[config.mk]
export PLATFORM = ihp-sg13g2
export DESIGN_NAME = wb_stage_pipe
export DESIGN_NICKNAME = d
export VERILOG_FILES = /design/src/rtl/wb_stage_pipe.sv
export SDC_FILE = /design/constraint.sdc
export NUM_CORES = 1
export LEC_CHECK = 0
export ABC_AREA = 0
export BUFFER_PORTS_ARGS = -buffer_cell sg13g2_buf_2
export CAP_MARGIN = 40
export CORE_AREA = 25 25 211 214
export DETAILED_ROUTE_END_ITERATION = 10
export DIE_AREA = 0 0 236 239
export PLACE_DENSITY = 0.78
export SYNTH_ARGS = -nofsm -noshare
export SYNTH_HDL_FRONTEND = slang
export SYNTH_SLANG_ARGS = --single-unit
[constraint.sdc]
create_clock -name CLK -period 4.1 [get_ports CLK]
set_clock_uncertainty 0.05 [all_clocks]
set_input_delay 0.82 -clock CLK [delete_from_list [all_inputs] [get_ports CLK]]
set_output_delay 0.82 -clock CLK [all_outputs]
set_load 0.02 [all_outputs]
[src/rtl/wb_stage_pipe.sv]
// Writeback stage: MEM/WB register, N-way writeback select, regfile write, WB->EX forward tap, sticky halt, retire counter.
// Latency: 1 cycle from MEM-stage inputs to WB outputs when en=1.
// Backpressure: en=0 holds the stage (no retire); flush inserts a bubble; HALTED freezes everything until nRST.
module wb_stage_pipe #(
  parameter int WORD_W  = 32,
  parameter int NSRC    = 5,
  parameter int SEL_W   = 3,   // 2**SEL_W must be >= NSRC
  parameter int RADDR_W = 5,
  parameter int CNT_W   = 32
) (
  input  logic                   CLK,
  input  logic                   nRST,
  input  logic                   en,
  input  logic                   flush,
  input  logic                   mem_valid,
  input  logic [SEL_W-1:0]       final_mux,
  input  logic [NSRC*WORD_W-1:0] src_data,
  input  logic [RADDR_W-1:0]     mem_rd,
  input  logic                   mem_regwen,
  input  logic                   temp_halt,
  output logic [WORD_W-1:0]      wdat,
  output logic [RADDR_W-1:0]     wsel,
  output logic                   WEN,
  output logic                   fwd_valid,
  output logic [RADDR_W-1:0]     fwd_rd,
  output logic [WORD_W-1:0]      fwd_data,
  output logic                   halt,
  output logic [CNT_W-1:0]       retire_cnt
);

  typedef enum logic {
    RUN    = 1'b0,
    HALTED = 1'b1
  } state_t;

  state_t                   state_q, state_d;
  logic                     valid_q, valid_d;
  logic [SEL_W-1:0]         sel_q, sel_d;
  logic [NSRC*WORD_W-1:0]   src_q, src_d;
  logic [RADDR_W-1:0]       rd_q, rd_d;
  logic                     regwen_q, regwen_d;
  logic                     halt_q, halt_d;
  logic [CNT_W-1:0]         cnt_q, cnt_d;

  logic                     run;
  logic                     retire;
  logic                     live;
  logic [WORD_W-1:0]        wdat_sel;

  assign run    = (state_q == RUN);
  // The instruction sitting in WB retires whenever the stage advances, even if
  // the slot behind it is being flushed.
  assign retire = valid_q & en & run;
  assign live   = valid_q & regwen_q & (rd_q != '0) & run;

  // Pipeline register next-state: flush beats en, HALTED freezes all fields.
  always_comb begin
    valid_d  = valid_q;
    sel_d    = sel_q;
    src_d    = src_q;
    rd_d     = rd_q;
    regwen_d = regwen_q;
    halt_d   = halt_q;
    if (run) begin
      if (flush) begin
        valid_d = 1'b0;
      end else if (en) begin
        valid_d  = mem_valid;
        sel_d    = final_mux;
        src_d    = src_data;
        rd_d     = mem_rd;
        regwen_d = mem_regwen;
        halt_d   = temp_halt;
      end
    end
  end

  // Pipeline register state.
  always_ff @(posedge CLK or negedge nRST) begin
    if (!nRST) begin
      valid_q  <= 1'b0;
      sel_q    <= '0;
      src_q    <= '0;
      rd_q     <= '0;
      regwen_q <= 1'b0;
      halt_q   <= 1'b0;
    end else begin
      valid_q  <= valid_d;
      sel_q    <= sel_d;
      src_q    <= src_d;
      rd_q     <= rd_d;
      regwen_q <= regwen_d;
      halt_q   <= halt_d;
    end
  end

  // Run/halt FSM next state: HALT is counted on the same retire that stops the core.
  always_comb begin
    state_d = state_q;
    case (state_q)
      RUN:     if (retire && halt_q) state_d = HALTED;
      HALTED:  state_d = HALTED;
      default: state_d = RUN;
    endcase
  end

  // Run/halt FSM state register.
  always_ff @(posedge CLK or negedge nRST) begin
    if (!nRST) state_q <= RUN;
    else       state_q <= state_d;
  end

  // Retire counter next value: saturating increment, never wraps.
  always_comb begin
    cnt_d = cnt_q;
    if (retire && (cnt_q != {CNT_W{1'b1}})) cnt_d = cnt_q + 1'b1;
  end

  // Retire counter register.
  always_ff @(posedge CLK or negedge nRST) begin
    if (!nRST) cnt_q <= '0;
    else       cnt_q <= cnt_d;
  end

  // Writeback source select; selects beyond the last source read as zero.
  always_comb begin
    wdat_sel = '0;
    for (int k = 0; k < NSRC; k++) begin
      if (sel_q == SEL_W'(k)) wdat_sel = src_q[k*WORD_W +: WORD_W];
    end
  end

  assign wdat       = wdat_sel;
  assign wsel       = rd_q;
  assign WEN        = live;
  assign fwd_valid  = live;
  assign fwd_rd     = rd_q;
  assign fwd_data   = wdat_sel;
  assign halt       = ~run;
  assign retire_cnt = cnt_q;

endmodule
==> results of run 1 <==
## cells in the final DEF, fill, tap and decap left out
cell type / synthesis / final
buf_2: 3 / 283
mux2_1: 229 / 229
dfrbpq_1: 204 / 204
buf_1: 82 / 88
a22oi_1: 40 / 40
o21ai_1: 36 / 36
nand2_1: 33 / 33
buf_16: 0 / 28
nor2_1: 18 / 18
nand4_1: 18 / 18
xnor2_1: 11 / 11
or2_1: 10 / 10
nand3_1: 10 / 10
inv_1: 9 / 9
a21oi_1: 9 / 9
and2_1: 7 / 7
xor2_1: 6 / 6
buf_8: 2 / 5
nor2b_1: 4 / 4
and4_1: 4 / 4
nor3_1: 4 / 4
a21o_1: 3 / 3
and3_1: 3 / 3
nand2b_1: 2 / 2
nor4_1: 1 / 1
and4_2: 1 / 1
nand3b_1: 1 / 1
nor4_2: 1 / 1
nor3_2: 1 / 1
nor2_2: 1 / 1
or3_1: 1 / 1
inv_4: 0 / 1
## per-layer routing
metal   GRT usage, %  vias to the layer above  part of all wire, %
Metal5             0                        -                    0
Metal4             0                        0                  1.7
Metal3          14.9                       95                   47
Metal2          21.8                     3080                   52
Metal1             -                     3471                    -
## final timing paths
path / start / end / slack [ns] / cells past startpoint
setup / recovery: sel_q[0] / fwd_data[25] / 1.44 / 7
hold / removal: retire_cnt[19] / retire_cnt[19] / 0.25 / 1
setup reg to reg: state_q / src_q[102] / 2.28 / 6
hold reg to reg: retire_cnt[19] / retire_cnt[19] / 0.25 / 1
max in group asynchronous: nRST / src_q[113] / 2.30 / 5
min in group asynchronous: nRST / src_q[155] / 0.87 / 2
## layout make-up
type	count	area [um^2]
Timing Repair Buffer	371	3210
Clock buffer	33	1390
Clock inverter	1	10.9
Fill cell	1662	13300
Sequential cell	204	9990
Inverter	9	49.0
Multi-Input combinational cell	454	6380
## sequential cells by signal, summed over array words and instances, names as in the netlist
register and count:
fwd_rd 5, regwen_q 1, valid_q 1, halt_q 1, retire_cnt 32, sel_q 3
state_q 1, src_q 160
## metrics by stage
step	power, mW	util [%]	setup WS, ns	instances	cell area, um^2
5_1_grt	8.72	61.3	1.25	1072	21000
6_report	8.37	61.3	1.44	1072	21000
4_1_cts	8.41	61.3	1.43	1072	21000
3_3_place_gp	6.70	57.2	1.61	1038	19600
3_5_place_dp	6.75	57.2	1.56	1038	19600
2_1_floorplan	5.84	-	2.04	755	17100
## Yosys cell counts (all sizes together)
master / n / share of area (%)
nand2: 33 / 1.4
nand2b: 2 / 0.11
o21ai: 36 / 1.9
mux2: 229 / 24
inv: 9 / 0.29
nor4: 2 / 0.19
nor2: 19 / 0.83
and2: 7 / 0.37
buf: 88 / 4.0
a22oi: 40 / 2.5
a21oi: 9 / 0.48
xnor2: 11 / 0.93
nand4: 18 / 1.1
nand3: 10 / 0.53
dfrbpq: 204 / 58
nor3: 5 / 0.31
a21o: 3 / 0.22
or2: 10 / 0.53
and4: 5 / 0.43
xor2: 6 / 0.51
nor2b: 4 / 0.21
nand3b: 1 / 0.074
or3: 1 / 0.074
and3: 3 / 0.22
## power by group through the flow
stage	sequential [mW]	combinational (mW)	clock, mW
global placement	4.16	2.53	0
finish	4.16	2.57	1.64
floorplan	4.08	1.76	0
CTS	4.16	2.59	1.66
detailed placement	4.18	2.57	0
global route	4.23	2.76	1.73
## logic make-up after synthesis
family,after synthesis
XOR/XNOR,17
multiplexers,229
AO/OA/AOI/OAI,88
AND/OR/NAND/NOR,120
buffers and inverters,97
flip-flops,204
==> impl_results.md, run 1 <==
- CTS tree: built
- Clk Latency, worst-skew pair: just under 0.3 ns
- Worst-Margin Slew: 0.394 ns
- PD cells: 398 nW/um^2
- Syn_area_per_cell: between 20 and 25 um^2
- Synthesized area: about 17000 um^2
- Setup violators final: 0
- Root Buffer: buf_8
- Yosys reg bits: 204
- Dpl hpwl: about 33 mm
- Hold-fix buffers, CTS: 0
- Hold WS: approximately 0.25 ns
- Post-Route WL: between 30 and 40 mm
- Pins over their fanout limit: 0
- Via density: around 6.2
- DRT Pass-1 Iters: 4
- Post-CTS sizing: 0
- Max Clk Rate: 375 MHz
- Maximum number of pins on one net before global-route repair: 9
- Final net count: approximately 1200
- Post-route clock period utilization: roughly 65%
- Mapped Cells: about 760
- Max Transition Viols Final: 0
- Critical path buffers and inverters: 4
- Initial antenna violation count: 0
- Metal4 wire length: between 600 and 700 um
- First-pass GRT wire length: between 50 and 60 mm
- CTS Buf Count: 31
- Share of layout cells above drive strength 1: 29.9%
- Num rows: 49
- WS Path Type: reg -> out
- Relative slew slack: 84.3%
- 1st-iter DRT viols: 335
- Ports: between 200 and 300
- Wire length on Metal3: between 15 and 20 mm
- VDD IR max: roughly 0.0046 V
- Die width: about 240 um
- Ant diodes: 0
- Largest family of logic cells by synthesized area: multiplexers
- Combinational fraction of design power: 30.7%
- Final GP Congestion: approximately 0.60
- WP data required: ~3.2 ns
- Layout area overhead: 22.9%
- # clock sinks: a little over 200
- Fin Setup TNS: 0 ns
- Xor/xnor cell area share of the yosys netlist: under 10%
- Hold Fails Final Rpt: 0
- Crit-path slowest cell: nor2_1
- Die area: approximately 56000 um^2
- Worst path max stage delay: about 0.34 ns
- H-tree Lvls: 2
- Vias in the first global route: 7267
- Post-synthesis mux area share: between 20% and 30%
- Sequential share of the synthesized area: roughly three fifths
- Clock transition at path regs: ~0.030 ns
- Pleak: a little under 1000 nW
- Die Ht: 239 um
- Taps Inserted: 0
- Most used cell, CP: buf_1
- Drt drc: 0
- Total track usage: under 10%
- Simple-Gate Fraction of Synth Area: approximately 6.4%
- Pint: a little over 6 mW
- GR Overflow Total: 0
- Final ANT Viol Nets: 0
- CTS max path bufs: 3
- Post-layout minimum cycle time: between 2 and 3 ns
- Buffers on Ports: between 200 and 300
- Compound-Gate Fraction of Synth Area: between 5 and 6%
- Arr. time, crit path: 1.79 ns
- Drt wl/cell: approximately 37 um
- Metal2 wire length: 20.4 mm
- Post-CTS Setup Inserts: 0
- Syn Nets: slightly above 900
- Crit start category: flop
- Sequential share of power: about 50%
- CP cell instances: inv_1, nor2_1, buf_1, buf_1, a22oi_1, o21ai_1, buf_2
- Initial core utilization: about half
- Switching share of total power: 26.2%
- Worst setup EP type: output port
- Outcome: completed
- Core Box Area: ~34000 um^2
- Max-Cap Viols: 0
- Worst hold path class: reg -> reg
- Clk network pwr share: 19.6%
- NetSw: 2.19 mW
- Routed vias: ~6600
- Yosys warnings: 1
- Crit path max fanout: 8
- Top delay family on crit path: buffers and inverters
- Distinct cells, synth: 31
- Setup repair after global routing missed its margin: false
Power figures use the tool's default switching activity.
==> inputs of run 2 (changes only) <==
--- a/config.mk
+++ b/config.mk
@@ -5,12 +5,12 @@
 export SDC_FILE = /design/constraint.sdc
 export NUM_CORES = 1
 export LEC_CHECK = 0
-export ABC_AREA = 0
+export ABC_AREA = 1
 export BUFFER_PORTS_ARGS = -buffer_cell sg13g2_buf_2
 export CAP_MARGIN = 40
-export CORE_AREA = 25 25 211 214
+export CORE_AREA = 25 25 209 212
 export DETAILED_ROUTE_END_ITERATION = 10
-export DIE_AREA = 0 0 236 239
+export DIE_AREA = 0 0 234 237
 export PLACE_DENSITY = 0.78
 export SYNTH_ARGS = -nofsm -noshare
 export SYNTH_HDL_FRONTEND = slang
==> constraint.sdc (replaced) <==
create_clock -name CLK -period 2.75 [get_ports CLK]
set_clock_uncertainty 0.05 [all_clocks]
set_input_delay 0.55 -clock CLK [delete_from_list [all_inputs] [get_ports CLK]]
set_output_delay 0.55 -clock CLK [all_outputs]
set_load 0.02 [all_outputs]
==> impl_results.md, run 2 <==
- Most common cell in the netlist: dfrbpq_1
- Most frequent cells in the layout: 298 x buf_2, 204 x dfrbpq_1, 168 x mux2_1
- Fin Setup TNS: 0 ns
- Distinct cells, synth: 25
- Die width: 234 um
- Drt drc: 0
- Mapped Cells: between 700 and 800
- Total track usage: between 8 and 9%
- Ports: 284
- Primary FF master, synth: dfrbpq_1
- Syn Nets: about 960
- Max Clk Rate: about 400 MHz
- Hold Fails Final Rpt: 0
- GR Overflow Total: 0
- Metal2 wire length: slightly below 20 mm
- Worst-Margin Slew: around 0.55 ns
- Die Ht: between 200 and 250 um
- Initial core utilization: roughly 49%
- Final core area utilization: 61.7%
- Max-Cap Viols: 0
- Via density: between 5 and 6
- Routed vias: slightly below 7000
- Maximum number of pins on one net before global-route repair: 9
- WP data required: roughly 2.9 ns
- Final net count: 1309
- DRT Pass-1 Iters: 5
- Hold-fix buffers, CTS: 0
- VDD IR max: between 0.006 and 0.007 V
- Wire length on Metal3: around 18 mm
- Clock transition at path regs: ~0.03 ns
- Core Box Area: 34000 um^2
- Root Buffer: buf_8
- PD cells: roughly 550 nW/um^2
- Max FFs per register: 160
- Top-area cell type share of the netlist area: between 50% and 60%
- Num rows: 49
- Final GP Congestion: ~0.59
- Worst hold path class: reg -> reg
- Ant diodes: 0
- Yosys reg bits: a little over 200
- Layout area overhead: 25.5%
- Synthesized area: roughly 17000 um^2
- Pleak: between 900 and 1000 nW
- Metal4 wire length: about 750 um
- Post-route clock period utilization: 90.0%
- Syn_area_per_cell: around 21 um^2
- Layout Cells excl Fill: 1135
- Commonest cells post-synth: 204 x dfrbpq_1, 168 x mux2_1, 125 x nand2_1, 75 x buf_1, 41 x a22oi_1
- CTS max path bufs: 3
- Setup violators final: 0
- Drt wl/cell: 33.6 um
- Worst setup EP type: flop
- Sequential share of the synthesized area: approximately 60%
- Synth top area cells: dfrbpq_1 60%, mux2_1 18%, nand2_1 5.4%
- H-tree Lvls: 2
- Post-layout minimum cycle time: ~2.5 ns
- Outcome: completed
- Dpl hpwl: approximately 31 mm
- Crit start category: flop
- Final ANT Viol Nets: 0
- Arr. time, crit path: 2.58 ns
- WS Path Type: reg -> reg
- Buffers on Ports: 283
- Hold WS: around 0.25 ns
- Taps Inserted: 0
- Setup repair after global routing missed its margin: false
- Vias in the first global route: ~7400
- Share of layout cells above drive strength 1: a little under a third
- 1st-iter DRT viols: around 320
- Post-Route WL: around 38 mm
- Die area: roughly 55000 um^2
- Total power: 11.5 mW
- Clk Latency, worst-skew pair: approximately 0.29 ns
- Biggest register: src_q
- Relative slew slack: between 70% and 80%
- # clock sinks: just over 200
- Commonest non-fill, non-tap cell in the layout: buf_2
- Yosys warnings: 1
- CTS Buf Count: 31
- Pins over their fanout limit: 0
- CTS tree: built
- First-pass GRT wire length: around 56 mm
- Placed cells: ~1100
- Crit path max fanout: 8
- Leading area contributor after synthesis: dfrbpq_1
- Max Transition Viols Final: 0
- Initial antenna violation count: 0
- Top Layer Used: Metal4
[run 2: cell types whose count changed in the layout (fill, tap and decap cells not counted), sizes merged, moves of 7 or more]
cell,before,now
nor3,5,12
mux2,229,168
nand2,33,126
nor2,19,10
nand3,10,17
xnor2,11,20
inv,10,25
buf,404,427
nand4,18,29
or2,10,0
[run 2: worst paths after layout]
kind	start	endpoint	slack, ns	cells after the start
max reg2reg	retire_cnt[0]	retire_cnt[19]	0.27	17
min	retire_cnt[29]	retire_cnt[29]	0.25	2
max in group asynchronous	nRST	src_q[156]	1.42	5
max	retire_cnt[0]	retire_cnt[19]	0.27	17
min reg2reg	retire_cnt[29]	retire_cnt[29]	0.25	2
min in group asynchronous	nRST	src_q[63]	0.61	2
[run 2: repair_timing]
item	CTS	global route
setup endpoints to repair	0	23
resized for setup	0	0
setup buffers	0	4
[run 2: worst max-delay path: stages, from the launching register on]
cell,delay (ns)
dfrbpq_1,0.22
nand2_2,0.09
nor3_2,0.13
nand4_1,0.18
nor4_2,0.20
nand2_1,0.12
nor3_1,0.16
nand4_1,0.15
nor2_1,0.09
nand3_1,0.08
nor2b_1,0.12
and2_1,0.12
nand2_1,0.06
nand2_1,0.10
buf_4,0.14
buf_1,0.17
nand2_1,0.09
o21ai_1,0.06
[run 2: metal layers]
layer / vias up / track usage [%]
Metal2: 3111 / 20.7
Metal4: 0 / 0.184
Metal3: 107 / 15.3
Metal5: - / 0
Metal1: 3583 / -
[run 2: cell families (layout without fill, tap and decap cells)]
| group | count (synthesis) | count (layout) | synth area share [%] |
|---|---|---|---|
| and+or+nand+nor | 207 | 207 | 10.5 |
| buffers and inverters | 105 | 452 | 4.54 |
| muxes | 168 | 168 | 18.3 |
| xor gates and xnor gates | 24 | 24 | 2.09 |
| DFF | 204 | 204 | 59.8 |
| AOI/OAI and AO/OA | 80 | 80 | 4.80 |
[run 2: where the power goes]
part	total (mW)	switching, mW	internal [mW]
logic	2.88	1.49	1.39
registers	6.24	0.487	5.75
clock network	2.43	0.819	1.61
[run 2: final cells by class]
class / count / area, um^2
sequential: 204 / 9990
inverter: 24 / 132
clock buffer: 33 / 1390
fill: 1600 / 13000
multi-input combinational: 479 / 5950
timing repair buffer: 394 / 3490
clock inverter: 1 / 10.9
[run 2: through the flow]
step           setup WS (ns)  cell area, um^2
2_1_floorplan          0.547            16700
3_3_place_gp           0.398            19500
3_5_place_dp           0.260            19500
4_1_cts                0.230            20900
5_1_grt              0.00315            21000
6_report               0.275            21000
==> inputs of run 3 (changes only) <==
--- a/config.mk
+++ b/config.mk
@@ -11,7 +11,7 @@
 export CORE_AREA = 25 25 209 212
 export DETAILED_ROUTE_END_ITERATION = 10
 export DIE_AREA = 0 0 234 237
-export PLACE_DENSITY = 0.78
+export PLACE_DENSITY = 0.76
 export SYNTH_ARGS = -nofsm -noshare
 export SYNTH_HDL_FRONTEND = slang
 export SYNTH_SLANG_ARGS = --single-unit
==> impl_results.md, run 3 (synthesized netlist as in run 2, its figures left out) <==
- Post-CTS sizing: 0
- Combinational fraction of design power: around a quarter
- Max Transition Viols Final: 0
- Ant diodes: 0
- Arr. time, crit path: around 2.6 ns
- Switching share of total power: around a quarter
- Post-route design area: roughly 21000 um^2
- Final GP Congestion: a little under 0.6
- Dpl hpwl: approximately 31 mm
- Post-Route WL: about 38 mm
- Pins over their fanout limit: 0
- Worst setup EP type: flop
- Crit path max fanout: 6
- Pint: 8.72 mW
- Ports: between 200 and 300
- Taps Inserted: 0
- # clock sinks: around 200
- Max FFs per register: 160
- Setup violators final: 0
- Routed vias: 6769
- Pleak: 990 nW
- Worst path max stage delay: around 0.26 ns
- Final ANT Viol Nets: 0
- Post-route clock period utilization: 88.4%
- Vias in the first global route: 7233
- CTS tree: built
- Biggest register: src_q
- DRT Pass-1 Iters: 5
- H-tree Lvls: 2
- Via density: 6.00
- Relative slew slack: 76.4%
- Buffers on Ports: between 200 and 300
- Post-layout minimum cycle time: 2.43 ns
- Max Clk Rate: between 400 and 500 MHz
- Core Box Area: around 34000 um^2
- WS Path Type: reg -> reg
- Clk network pwr share: 21.2%
- Placement Setup Slack: about 0.24 ns
- Root Buffer: buf_8
- Worst hold path class: reg -> reg
- Drt drc: 0
- Layout area overhead: 24.7%
- NetSw: roughly 2.8 mW
- Most frequent cells in the layout: 292 x buf_2, 204 x dfrbpq_1, 168 x mux2_1
- Most used cell, CP: nor3_2
- VDD IR max: approximately 0.0071 V
- Clk Latency, worst-skew pair: ~0.3 ns
- Worst-Margin Slew: 0.591 ns
- PD cells: between 500 and 600 nW/um^2
- Crit start category: flop
- Max-Cap Viols: 0
- Final net count: approximately 1300
- Drt wl/cell: about 34 um
- CP cell instances: nand2_2, nor3_2, nand4_1, buf_1, nor3_2, nand4_1, nor3_2, nand4_1, nor3_2, nand3_1, nor3_2, nand3_1, xnor2_1
- First-pass GRT wire length: roughly 55 mm
- Fillers: approximately 1600
- Die width: around 230 um
- Share of layout cells above drive strength 1: 29.8%
- Die Ht: 237 um
- Die area: approximately 55000 um^2
- WP data required: 2.87 ns
- 1st-iter DRT viols: about 300
- Total track usage: 8.80%
- Area after DPL: 19400 um^2
- CTS max path bufs: 3
- Sequential share of power: a little over half
- PnR worst setup slack: roughly 0.32 ns
- GR Overflow Total: 0
- Clock transition at path regs: 0.03 ns
- Hold Fails Final Rpt: 0
- Outcome: completed
- CTS Buf Count: 31
- Num rows: 49
- Initial antenna violation count: 0
- Crit-path slowest cell: nand4_1
- Maximum number of pins on one net before global-route repair: 9
- Commonest non-fill, non-tap cell in the layout: buf_2
- Initial core utilization: 49.2%
-- run 3: cell types whose count changed in the layout (fill, tap and decap cells not counted) --
cell,delta
buf_8,-3
buf_2,-6
buf_1,+5
buf_4,-3
-- run 3: cell type report --
cell class	instances	area (um^2)	area share (%)
clock inverter	1	10.9	0.0523
timing repair buffer	387	3350	16.1
clock buffer	33	1390	6.66
multi-input combinational	479	5950	28.6
sequential	204	9990	48.0
inverter	24	132	0.636
-- run 3: power by group through the flow --
stage,sequential (mW),clock (mW),combinational [mW]
2_1_floorplan,6.12,0,1.88
3_3_place_gp,6.24,0,2.81
3_5_place_dp,6.26,0,2.86
4_1_cts,6.24,2.46,2.87
5_1_grt,6.34,2.57,3.08
6_report,6.23,2.45,2.85
-- run 3: per-stage QoR --
step	TNS (ns)	instances	power [mW]	utilization [%]	hold WS, ns
after CTS	0	1127	11.6	61.3	0.249
after global placement	0	1093	9.06	57.2	0.240
after global routing	-0.00428	1128	12.0	61.3	0.264
after floorplan	0	788	8.00	-	0.227
after detailed placement	0	1093	9.12	57.2	0.241
final	0	1128	11.5	61.3	0.248
-- run 3: per-layer routing --
metal	vias to the layer above	wire (um)	global-route usage [%]
Metal4	0	616	0
Metal3	83	18000	15.1
Metal2	3131	19300	20.7
Metal1	3555	-	-
Metal5	-	0	0
-- run 3: worst paths after layout --
kind | depth (start not counted) | end | from | slack (ns)
min in group asynchronous | 1 | src_q[102] | nRST | 0.46
hold reg to reg | 2 | retire_cnt[29] | retire_cnt[29] | 0.25
max in group asynchronous | 4 | retire_cnt[11] | nRST | 1.46
setup / recovery | 13 | retire_cnt[28] | retire_cnt[0] | 0.32
hold / removal | 2 | retire_cnt[29] | retire_cnt[29] | 0.25
setup reg to reg | 13 | retire_cnt[28] | retire_cnt[0] | 0.32
-- run 3: repair_timing --
| item | in CTS | in global routing |
|---|---|---|
| hold buffers | 0 | 0 |
| endpoints found under the hold margin | 0 | 0 |
| setup buffers | 0 | 1 |
| setup endpoints to repair | 0 | 13 |
-- run 3: critical path, delay by kind of cell, from the launching register on --
kind          cells  cell delay (ns)
simple gates     11             1.78
flops             1             0.23
xor+xnor          1             0.11
buf+inv           1             0.14
